### src/rtl/vga_timing_gen.sv
// vga_timing_gen: 640x480@60 raster timing (counters, syncs, blank, pixel clock) from the system clock.
// Latency: hsync/vsync/blank_n are decoded from the new x/y on the same edge; one extra pixel when VGA_SYNC_PIPE_EN is defined.
// Backpressure: none; free-running, every pixel advance is signalled by a one-clk pix_ce pulse.
//
// Ports:
//   clk, rst_n         system clock, asynchronous active-low reset
//   x, y               pixel / line counters (0..H_TOTAL-1, 0..V_TOTAL-1), sync pulse starts at 0
//   hsync, vsync       active-low syncs
//   blank_n            high inside the visible window
//   vga_clk            pixel clock to the DAC; counters change on its falling edge
//   sync_n             DAC composite sync, tied low
//   pix_ce             one-clk pulse on the edge the counters advance
//   frame_start        one-clk pulse on the edge (x,y) wraps to (0,0)
// Optional: define VGA_SYNC_PIPE_EN to delay hsync/vsync/blank_n by one pixel, aligning
//           them with data from a one-cycle-latency frame memory addressed by x/y.

module vga_timing_gen #(
  parameter int CLK_DIV  = 2,
  parameter int H_SYNC   = 96,
  parameter int H_BACK   = 48,
  parameter int H_ACTIVE = 640,
  parameter int H_FRONT  = 16,
  parameter int V_SYNC   = 2,
  parameter int V_BACK   = 33,
  parameter int V_ACTIVE = 480,
  parameter int V_FRONT  = 10
) (
  input  logic       clk,
  input  logic       rst_n,
  output logic [9:0] x,
  output logic [9:0] y,
  output logic       hsync,
  output logic       vsync,
  output logic       blank_n,
  output logic       vga_clk,
  output logic       sync_n,
  output logic       pix_ce,
  output logic       frame_start
);

  localparam int H_TOTAL = H_SYNC + H_BACK + H_ACTIVE + H_FRONT;
  localparam int V_TOTAL = V_SYNC + V_BACK + V_ACTIVE + V_FRONT;
  localparam int DIV_W   = (CLK_DIV > 2) ? $clog2(CLK_DIV) : 1;

  localparam logic [9:0] H_LAST   = 10'(H_TOTAL - 1);
  localparam logic [9:0] V_LAST   = 10'(V_TOTAL - 1);
  localparam logic [9:0] H_SYNC_E = 10'(H_SYNC);
  localparam logic [9:0] V_SYNC_E = 10'(V_SYNC);
  localparam logic [9:0] H_ACT_LO = 10'(H_SYNC + H_BACK);
  localparam logic [9:0] H_ACT_HI = 10'(H_SYNC + H_BACK + H_ACTIVE);
  localparam logic [9:0] V_ACT_LO = 10'(V_SYNC + V_BACK);
  localparam logic [9:0] V_ACT_HI = 10'(V_SYNC + V_BACK + V_ACTIVE);

  localparam logic [DIV_W-1:0] DIV_LAST = DIV_W'(CLK_DIV - 1);
  localparam logic [DIV_W-1:0] DIV_HALF = DIV_W'(CLK_DIV / 2);

  logic [DIV_W-1:0] div;
  logic [DIV_W-1:0] div_nxt;
  logic             tick;
  logic             x_wrap;
  logic             y_wrap;
  logic [9:0]       x_nxt;
  logic [9:0]       y_nxt;
  logic [9:0]       dec_x;
  logic [9:0]       dec_y;

  assign sync_n = 1'b0;

  // tick marks the last system clock of a pixel; everything pixel-rate moves on it.
  always_comb begin
    tick    = (div == DIV_LAST);
    div_nxt = tick ? '0 : div + 1'b1;
    x_wrap  = (x == H_LAST);
    y_wrap  = (y == V_LAST);
    x_nxt   = x_wrap ? 10'd0 : x + 10'd1;
    y_nxt   = y;
    if (x_wrap) begin
      y_nxt = y_wrap ? 10'd0 : y + 10'd1;
    end
`ifdef VGA_SYNC_PIPE_EN
    // Decode the coordinate being left behind, i.e. one pixel late.
    dec_x = x;
    dec_y = y;
`else
    // Decode the coordinate being entered, so syncs line up with x/y.
    dec_x = x_nxt;
    dec_y = y_nxt;
`endif
  end

  always_ff @(posedge clk or negedge rst_n) begin
    if (!rst_n) begin
      div         <= '0;
      x           <= 10'd0;
      y           <= 10'd0;
      hsync       <= 1'b0;
      vsync       <= 1'b0;
      blank_n     <= 1'b0;
      vga_clk     <= 1'b0;
      pix_ce      <= 1'b0;
      frame_start <= 1'b0;
    end else begin
      div         <= div_nxt;
      // High half of the divider cycle; falls together with the counter update.
      vga_clk     <= (div_nxt >= DIV_HALF);
      pix_ce      <= tick;
      frame_start <= tick && x_wrap && y_wrap;
      if (tick) begin
        x       <= x_nxt;
        y       <= y_nxt;
        hsync   <= (dec_x >= H_SYNC_E);
        vsync   <= (dec_y >= V_SYNC_E);
        blank_n <= (dec_x >= H_ACT_LO) && (dec_x < H_ACT_HI) &&
                   (dec_y >= V_ACT_LO) && (dec_y < V_ACT_HI);
      end
    end
  end

endmodule

### config.mk
export PLATFORM = ihp-sg13g2
export DESIGN_NAME = vga_timing_gen
export DESIGN_NICKNAME = d
export VERILOG_FILES = /design/src/rtl/vga_timing_gen.sv
export SDC_FILE = /design/constraint.sdc
export NUM_CORES = 1
export LEC_CHECK = 0
export BUFFER_PORTS_ARGS = -buffer_cell sg13g2_buf_2
export CAP_MARGIN = 20
export CORE_MARGIN = 20
export CORE_UTILIZATION = 55
export DETAILED_ROUTE_END_ITERATION = 7
export PLACE_DENSITY = 0.78
export SLEW_MARGIN = 20
export SYNTH_ARGS = -nofsm -noshare
export SYNTH_HDL_FRONTEND = slang
export SYNTH_SLANG_ARGS = --single-unit
### constraint.sdc
create_clock -name clk -period 1.6 [get_ports clk]
set_input_delay 0.08 -clock clk [delete_from_list [all_inputs] [get_ports clk]]
set_output_delay 0.08 -clock clk [all_outputs]
set_load 0.005 [all_outputs]
==> impl_metrics.ini, run 1 <==
[cells_and_area]
final_cell_area_um2 = 2920
nNetsFinal = 194
area_growth_pct = 12.8
instances_no_fill = 192
diodes = 0
drive_gt1_frac = 0.203
fillers = 225

[timing]
post-route-period-util = 0.904
drv_fanout = 0
period_needed_ns = 1.45
skew_ns = 0.00960
final.setup.tns_ns = 0
worst_pin_slew_ns = 0.273
rsz0062_at_grt = no
max_freq_ghz = 0.691
setup_violations = 0
slew_violations = 0
slew_headroom = 0.891
hold_violations = 0

[die]
ioPinCount = 29
die_h_um = 109
die_w_um = 109
rows = 17
taps = 0
coreArea_um2 = 4380
start_util = 0.591
die_area_um2 = 11800

[clocking]
clk_latency_ns = 0.21
hold_buffers = 0
root_buffer = buf_2
cts.clk_slew.worst_paths_ns = 0.08
cts_buffer_depth = 2
h-tree-depth = 2
clkSinkCount = 26
cts_tree = built
cts_buffers = 5

[critical_path]
cp-start-kind = register
reg2reg_depth = 6
rr_endpoint = blank_n$_DFFE_PN0P_
crit_type = register to register
ff2ff_setup_slack_ns = 0.15
crit_buf_inv = 0
crit_top_cell = a221oi_1
worstPathArrival_ns = 1.54
r2r-start = x[0]$_DFFE_PN0P_
slowest_delay_ns = 0.26
crit_fanout = 8
critPathCaptureType = register
path_cells = and4_2, and4_1, nand3_1, a221oi_1, or3_1, a221oi_1
crit_slowest_cell = dfrbpq_1
cp.required_ns = 1.69
critPathTopFamily = simple AND/OR/NAND/NOR gates

[pwr]
comb_power_share = 0.010
ir_worst_vdd_v = 0.00301
p_per_area_nw_per_um2 = 366
intPower_mw = 0.928
p_sw_mw = 0.141
p_leak_nw = 104
power_frac_seq = 0.803
p_sw_frac = 0.132
pwr-share-clk = 0.187

[logic_synthesis]
synth_area_leader_cell = dfrbpq_1
synth_cell_types = 30
yosysTopAreaCellShare = 0.492
syn-cell-area_um2 = 2590
synth_commonest_cells = 26 x dfrbpq_1, 18 x nand2_1, 13 x o21ai_1
yosysWarningCount = 1
synth_most_common_cell = dfrbpq_1
syn-num-nets = 150
synth_area_per_cell_um2 = 17.5
synth_seq_cells = 26
ys.flop_type = dfrbpq_1
ys_seq_area_frac = 0.492
synth_area_leaders = dfrbpq_1 49%, xnor2_1 6.7%, nand2_1 5.0%
netlist_instances = 148

[detailed_routing]
via_count = 1245
wl_metal2_mm = 2.44
wl_per_cell_um = 24.0
ant_nets = 0
wl_metal3_mm = 1.94
remaining_drc_errors = 0
drt_iter0_drc = 121
route.metal4.wl_um = 236
wirelength_mm = 4.61
vias_per_cell = 6.48
drtPass1Iterations = 4

[global_routing]
antenna_found_initial = 0
grt_pass1_vias = 1157
grt_usage = 0.0536
grt_start_max_net_pins = 9
grt-ovfl-total = 0
grt_pass1_wl_mm = 7.16

[place]
gp_congestion = 0.508
dp_hpwl_mm = 3.53
portBuffers = 27
placed_cells = 182
dpl-instance-area_um2 = 2830

[status]
status = finished, final reports clean

[job]
maxCapViolCount = 0

[worst_hold_path]
min_path_type = primary input to asynchronous set/reset pin
[cell type report]
cell class,instances,area (um^2),share of cell area
Inverter,3,16.3,0.00559
Tie cell,1,7.26,0.00249
Multi-Input combinational cell,112,1190,0.409
Clock buffer,5,45.4,0.0155
Clock inverter,2,10.9,0.00373
Sequential cell,26,1270,0.436
Timing Repair Buffer,43,372,0.127
[worst register-to-register path, delay by kind of cell (launching register included)]
kind,cells,stage delay (ns)
compound gates,2,0.27
flops,1,0.26
simple gates,4,0.80
[cell usage in the layout (no fill, tap or decap), drive strengths merged]
| cell type | count |
|---|---|
| a21oi | 2 |
| or4 | 1 |
| nor3 | 5 |
| nand4 | 4 |
| mux2 | 4 |
| and2 | 5 |
| or3 | 2 |
| xor2 | 2 |
| and3 | 4 |
| and4 | 4 |
| nor2b | 1 |
| nand2 | 18 |
| o21ai | 13 |
| a21o | 4 |
| a22oi | 4 |
| or2 | 1 |
| nor4 | 1 |
| nand2b | 1 |
| dfrbpq | 26 |
| a221oi | 4 |
| inv | 5 |
| tielo | 1 |
| xnor2 | 12 |
| nor2 | 11 |
| buf | 48 |
| nand3 | 9 |
[per-stage QoR]
step	hold WS [ns]	power, mW	util	setup slack (ns)
CTS	0.0947	1.07	0.659	0.0153
global route	0.0845	1.09	0.667	0.00765
global placement	0.244	0.888	0.646	0.155
finish	0.102	1.07	0.667	0.154
detailed placement	0.246	0.889	0.646	0.0439
floorplan	0.177	0.879	-	0.298
[flip-flops by register name, indices dropped and copies added (netlist names)]
register	count
frame_start	1
hsync	1
y	10
pix_ce	1
vsync	1
div	1
blank_n	1
x	10
[power by group through the flow]
stage	logic [mW]	registers (mW)	clock network, mW
floorplan	0.000708	0.879	0
global placement	0.0105	0.878	0
detailed placement	0.0109	0.878	0
CTS	0.0110	0.859	0.205
global route	0.0120	0.857	0.225
finish	0.0107	0.859	0.200
[cells by family after synthesis]
| group | after synthesis | share of synthesized area |
|---|---|---|
| AOI/OAI and AO/OA | 27 | 0.113 |
| muxes | 4 | 0.0280 |
| other | 1 | 0.00280 |
| buffers and inverters | 9 | 0.0449 |
| DFF | 26 | 0.492 |
| xor gates and xnor gates | 14 | 0.0785 |
| and+or+nand+nor | 67 | 0.240 |
[worst max path at each step]
stage / start / end / cells past startpoint
after floorplan: x[1]$_DFFE_PN0P_ / blank_n$_DFFE_PN0P_ / 8
after global placement: x[1]$_DFFE_PN0P_ / blank_n$_DFFE_PN0P_ / 6
after detailed placement: x[0]$_DFFE_PN0P_ / blank_n$_DFFE_PN0P_ / 6
after CTS: x[0]$_DFFE_PN0P_ / blank_n$_DFFE_PN0P_ / 6
after global routing: x[0]$_DFFE_PN0P_ / blank_n$_DFFE_PN0P_ / 6
final: x[0]$_DFFE_PN0P_ / blank_n$_DFFE_PN0P_ / 6
[layer usage]
layer   global-route usage  share of wire
Metal5                   0              0
Metal4                   0          0.051
Metal3              0.0812           0.42
Metal2               0.141           0.53
[repair_timing]
item | 4_1_cts | 5_1_grt
setup buffers | 0 | 3
gates resized for setup | 0 | 1
endpoints found under the setup margin | 0 | 2
Power figures use the tool's default switching activity.
==> inputs of run 2 (changes only) <==
--- a/config.mk
+++ b/config.mk
@@ -11,6 +11,7 @@
 export CORE_UTILIZATION = 55
 export DETAILED_ROUTE_END_ITERATION = 7
 export PLACE_DENSITY = 0.78
+export REMOVE_ABC_BUFFERS = 1
 export SLEW_MARGIN = 20
 export SYNTH_ARGS = -nofsm -noshare
 export SYNTH_HDL_FRONTEND = slang
==> run 2 against run 1 <==
  * Maximum frequency down 1.7%
  * Critical path depth unchanged
  * Utilization decreased by 0.75 points
  * Clock-buffer cell count unchanged
  * Combinational power is essentially flat
  * Critical path type unchanged
  * Largest cell class unchanged
  * Largest power group unchanged
  * Highest routed layer is now Metal5
==> impl_metrics.ini, run 2 (same netlist as run 1, synthesis figures left out) <==
[status]
status = finished, final reports clean

[worst_hold_path]
min_path_type = primary input to asynchronous set/reset pin

[cells_and_area]
nNetsFinal = 191
diodes = 0
drive_gt1_frac = 0.190
top_regs = x x10, y x10
area_growth_pct = 11.5
final_common_cell = buf_2
final_cell_mix = 33 x buf_2, 26 x dfrbpq_1, 18 x nand2_1

[timing]
final.setup.tns_ns = 0
period_needed_ns = 1.47
hold_violations = 0
drv_fanout = 0
slew_violations = 0
skew_ns = 0.0119
worst_hold_slack_ns = 0.0596
slew_headroom = 0.885
setup_violations = 0
max_freq_ghz = 0.680
post-route-period-util = 0.920
worst_pin_slew_ns = 0.289
rsz0062_at_grt = no

[critical_path]
path_cells = and4_1, nand4_1, a22oi_1, a221oi_1, or3_1, a221oi_1
reg2reg_depth = 6
slowest_delay_ns = 0.25
r2r-start = x[1]$_DFFE_PN0P_
rr_endpoint = blank_n$_DFFE_PN0P_
cp-start-kind = register
crit_slowest_cell = dfrbpq_1
crit_fanout = 5
crit_top_cell = a221oi_1
crit_type = register to register
ff2ff_setup_slack_ns = 0.13
crit_start = x[1]$_DFFE_PN0P_
cp.required_ns = 1.67
worstPathArrival_ns = 1.54
critPathCaptureType = register

[pwr]
p_sw_frac = 0.135
p_per_area_nw_per_um2 = 372
p_leak_nw = 106
pwr-share-clk = 0.189
comb_power_share = 0.010
power_frac_seq = 0.800
ir_worst_vdd_v = 0.00293
intPower_mw = 0.928
p_sw_mw = 0.145

[detailed_routing]
remaining_drc_errors = 0
ant_nets = 0
wl_per_cell_um = 25.0
vias_per_cell = 6.32
wirelength_mm = 4.72
via_count = 1194
drt_iter0_drc = 69
drtPass1Iterations = 4

[die]
die_h_um = 109
die_area_um2 = 11800
start_util = 0.591
coreArea_um2 = 4380
die_w_um = 109
taps = 0
rows = 17
ioPinCount = 29

[global_routing]
grt_pass1_wl_mm = 7.58
grt_usage = 0.0565
grt_pass1_vias = 1218
use_metal4 = 0
grtUsagemetal2 = 0.152
grt_start_max_net_pins = 9
antenna_found_initial = 0
grt-ovfl-total = 0
use_metal3 = 0.0833
gr-max-usage-layer = Metal2

[clocking]
cts_buffer_depth = 2
hold_buffers = 0
clkSinkCount = 26
cts_tree = built
cts_resized = 0
cts.clk_slew.worst_paths_ns = 0.08
post-cts-setup-buffer-count = 0
cts_buffers = 5
clk_latency_ns = 0.21
h-tree-depth = 2
root_buffer = buf_2

[place]
gp_congestion = 0.528
dp_hpwl_mm = 3.63
portBuffers = 27

[job]
maxCapViolCount = 0
run 2: cell types whose count changed in the layout (fill, tap and decap cells not counted):
cell,change
buf_2,-1
buf_4,-1
and4_1,+1
buf_1,-1
and4_2,-1
run 2: power groups by stage:
| stage | sequential [mW] | combinational [mW] | clock, mW |
|---|---|---|---|
| final | 0.859 | 0.0110 | 0.203 |
| after global routing | 0.856 | 0.0120 | 0.228 |
| after CTS | 0.859 | 0.0110 | 0.205 |
| after detailed placement | 0.878 | 0.0108 | 0 |
| after global placement | 0.878 | 0.0104 | 0 |
| after floorplan | 0.879 | 0.000240 | 0 |
run 2: cell type report:
type	count	area [um^2]
Multi-Input combinational cell	112	1190
Fill cell	226	1490
Sequential cell	26	1270
Timing Repair Buffer	40	341
Inverter	3	16.3
Clock buffer	5	45.4
Tie cell	1	7.26
Clock inverter	2	10.9
run 2: worst max-delay path by stage:
stage,to,slack (ns),depth (start not counted)
final,blank_n$_DFFE_PN0P_,0.13,6
after global routing,blank_n$_DFFE_PN0P_,0.02,7
after CTS,blank_n$_DFFE_PN0P_,0.16,6
after detailed placement,y[8]$_DFFE_PN0P_,0.18,6
after global placement,blank_n$_DFFE_PN0P_,0.25,6
after floorplan,blank_n$_DFFE_PN0P_,0.18,6
run 2: worst max-delay path, delay by kind of cell (launching register included):
family / cells / cell delay, ns
simple gates: 3 / 0.61
compound gates: 3 / 0.48
flops: 1 / 0.25
run 2: per-layer routing:
metal	wire, um	part of all wire
Metal5	6	0.0013
Metal4	76	0.016
Metal3	2010	0.43
Metal2	2630	0.56
run 2: through the flow:
stage | setup slack (ns) | cell area, um^2 | cells | utilization | total power [mW]
2_1_floorplan | 0.183 | 2490 | 142 | - | 0.879
3_3_place_gp | 0.251 | 2830 | 182 | 0.646 | 0.888
3_5_place_dp | 0.176 | 2830 | 182 | 0.646 | 0.889
4_1_cts | 0.164 | 2890 | 189 | 0.659 | 1.08
5_1_grt | 0.0232 | 2890 | 189 | 0.659 | 1.10
6_report | 0.129 | 2890 | 189 | 0.659 | 1.07
==> inputs of run 3 (changes only) <==
--- a/config.mk
+++ b/config.mk
@@ -8,9 +8,10 @@
 export BUFFER_PORTS_ARGS = -buffer_cell sg13g2_buf_2
 export CAP_MARGIN = 20
 export CORE_MARGIN = 20
-export CORE_UTILIZATION = 55
+export CORE_UTILIZATION = 50
 export DETAILED_ROUTE_END_ITERATION = 7
-export PLACE_DENSITY = 0.78
+export GPL_TIMING_DRIVEN = 0
+export PLACE_DENSITY = 0.75
 export REMOVE_ABC_BUFFERS = 1
 export SLEW_MARGIN = 20
 export SYNTH_ARGS = -nofsm -noshare
==> constraint.sdc (replaced) <==
create_clock -name clk -period 1.3 [get_ports clk]
set_input_delay 0.065 -clock clk [delete_from_list [all_inputs] [get_ports clk]]
set_output_delay 0.065 -clock clk [all_outputs]
set_load 0.005 [all_outputs]
==> run 3 against run 2 <==
  * The flow now finishes with violations (setup timing)
  * Sequential cell count did not move
  * Cell count rose by 12%
  * Cell area rose by 8.7%
  * Sequential power rose by 25%
  * First-iteration DRC count rose by 67%
  * Critical path depth did not move
  * Utilization fell by 1.4 points
==> impl_metrics.ini, run 3 (same netlist as run 1, synthesis figures left out) <==
[status]
status = finished with violations
violations = setup timing

[cells_and_area]
final_cell_mix = 31 x buf_1, 28 x buf_2, 18 x dfrbpq_1
multi_input_area_um2 = 1210
drive_gt1_frac = 0.261
regArea_um2 = 1290
fillers = 249
final_common_cell = buf_1
top_regs = x x10, y x10
final_util = 0.645
area_growth_pct = 21.2
nNetsFinal = 213
diodes = 0
final_cell_area_um2 = 3140

[detailed_routing]
vias_per_cell = 6.42
drtPass1Iterations = 4
wl_metal2_mm = 2.66
drt_iter0_drc = 115
wl_per_cell_um = 24.4
remaining_drc_errors = 0
via_count = 1355
wl_metal3_mm = 2.22
ant_nets = 0
wirelength_mm = 5.14
route.metal4.wl_um = 263

[timing]
setup_violations = 1
post-route-period-util = 1.07
max_freq_ghz = 0.718
skew_ns = 0.00735
slew_violations = 0
hold_violations = 0
rsz0062_at_grt = yes
final.setup.tns_ns = -0.0919
fin_ws_ns = -0.0919
worst_hold_slack_ns = 0.311
worst_pin_slew_ns = 0.245
period_needed_ns = 1.39
drv_fanout = 0
slew_headroom = 0.902

[global_routing]
grt_start_max_net_pins = 9
antenna_found_initial = 0
grt_usage = 0.0582
grt_pass1_vias = 1309
grt_pass1_wl_mm = 8.06
grt-ovfl-total = 0

[critical_path]
path_cells = and3_2, nand3_1, o21ai_1, a21oi_2, or3_1, a221oi_1
r2r-start = y[2]$_DFFE_PN0P_
crit_type = register to register
crit_slowest_cell = dfrbpq_1
critPathTopFamily = simple AND/OR/NAND/NOR gates
crit_start = y[2]$_DFFE_PN0P_
crit_fanout = 8
crit_buf_inv = 0
cp-start-kind = register
worstPathArrival_ns = 1.45
slowest_delay_ns = 0.26
critPathCaptureType = register
cp.required_ns = 1.36

[die]
die_h_um = 112
rows = 18
coreArea_um2 = 4870
start_util = 0.532
die_area_um2 = 12500
taps = 0
die_w_um = 112
ioPinCount = 29

[worst_hold_path]
min_path_type = register to register
worstHoldStart = vsync$_DFFE_PN0P_

[place]
dpl-instance-area_um2 = 2820
portBuffers = 27
pre_cts_slack_ns = -0.304
dp_hpwl_mm = 3.62
gp_congestion = 0.516

[job]
maxCapViolCount = 0

[pwr]
power_frac_seq = 0.763
pwr-share-clk = 0.226
intPower_mw = 1.22
p_leak_nw = 125
p_per_area_nw_per_um2 = 445
p_sw_frac = 0.129
comb_power_share = 0.011
p_sw_mw = 0.181
ir_worst_vdd_v = 0.00350

[clocking]
cts_tree = built
hold_buffers = 0
cts_buffers = 5
root_buffer = buf_4
clkSinkCount = 26
clk_latency_ns = 0.20
cts.clk_slew.worst_paths_ns = 0.05
h-tree-depth = 2
cts_buffer_depth = 2
-- run 3: layer usage --
metal   vias to the layer above  part of all wire  track usage
Metal1                      672                 -            -
Metal2                      617              0.52        0.151
Metal3                       66              0.43       0.0898
Metal4                        0             0.051            0
Metal5                        -                 0            0
-- run 3: path summary, 6_finish.rpt --
path	cells past startpoint	to	slack, ns
max in group asynchronous	3	div$_DFF_PN0_	0.82
max reg2reg	6	blank_n$_DFFE_PN0P_	-0.09
max	6	blank_n$_DFFE_PN0P_	-0.09
min reg2reg	2	vsync$_DFFE_PN0P_	0.31
min	2	vsync$_DFFE_PN0P_	0.31
min in group asynchronous	3	y[7]$_DFFE_PN0P_	0.36
-- run 3: repair_timing --
action	in CTS	in global routing
setup endpoints to repair	11	12
gates resized for setup	16	5
pin swaps	11	9
gates cloned	0	0
setup buffers	14	10
-- run 3: worst min-delay path, cell delays in order (launching register included) --
cell and delay [ns]:
dfrbpq_1 0.19, inv_1 0.04, a22oi_1 0.06
-- run 3: per-stage QoR --
stage               power [mW]  instances
global route              1.44        211
detailed placement        1.10        181
finish                    1.40        211
CTS                       1.41        202
global placement          1.09        169
floorplan                 1.08        142
-- run 3: area by class of cell --
class,instances,area share
repair buffers,62,0.169
clock inverters,2,0.00347
clock buffers,5,0.0231
multi-input cells,112,0.386
flip-flops and latches,26,0.410
inverters,3,0.00520
tie cells,1,0.00231
-- run 3: power by group through the flow --
stage / Clock (mW) / Combinational, mW / Sequential (mW)
finish: 0.315 / 0.0153 / 1.07
global route: 0.355 / 0.0177 / 1.06
CTS: 0.329 / 0.0158 / 1.07
detailed placement: 0 / 0.0159 / 1.08
global placement: 0 / 0.0107 / 1.08
floorplan: 0 / 0.000292 / 1.08
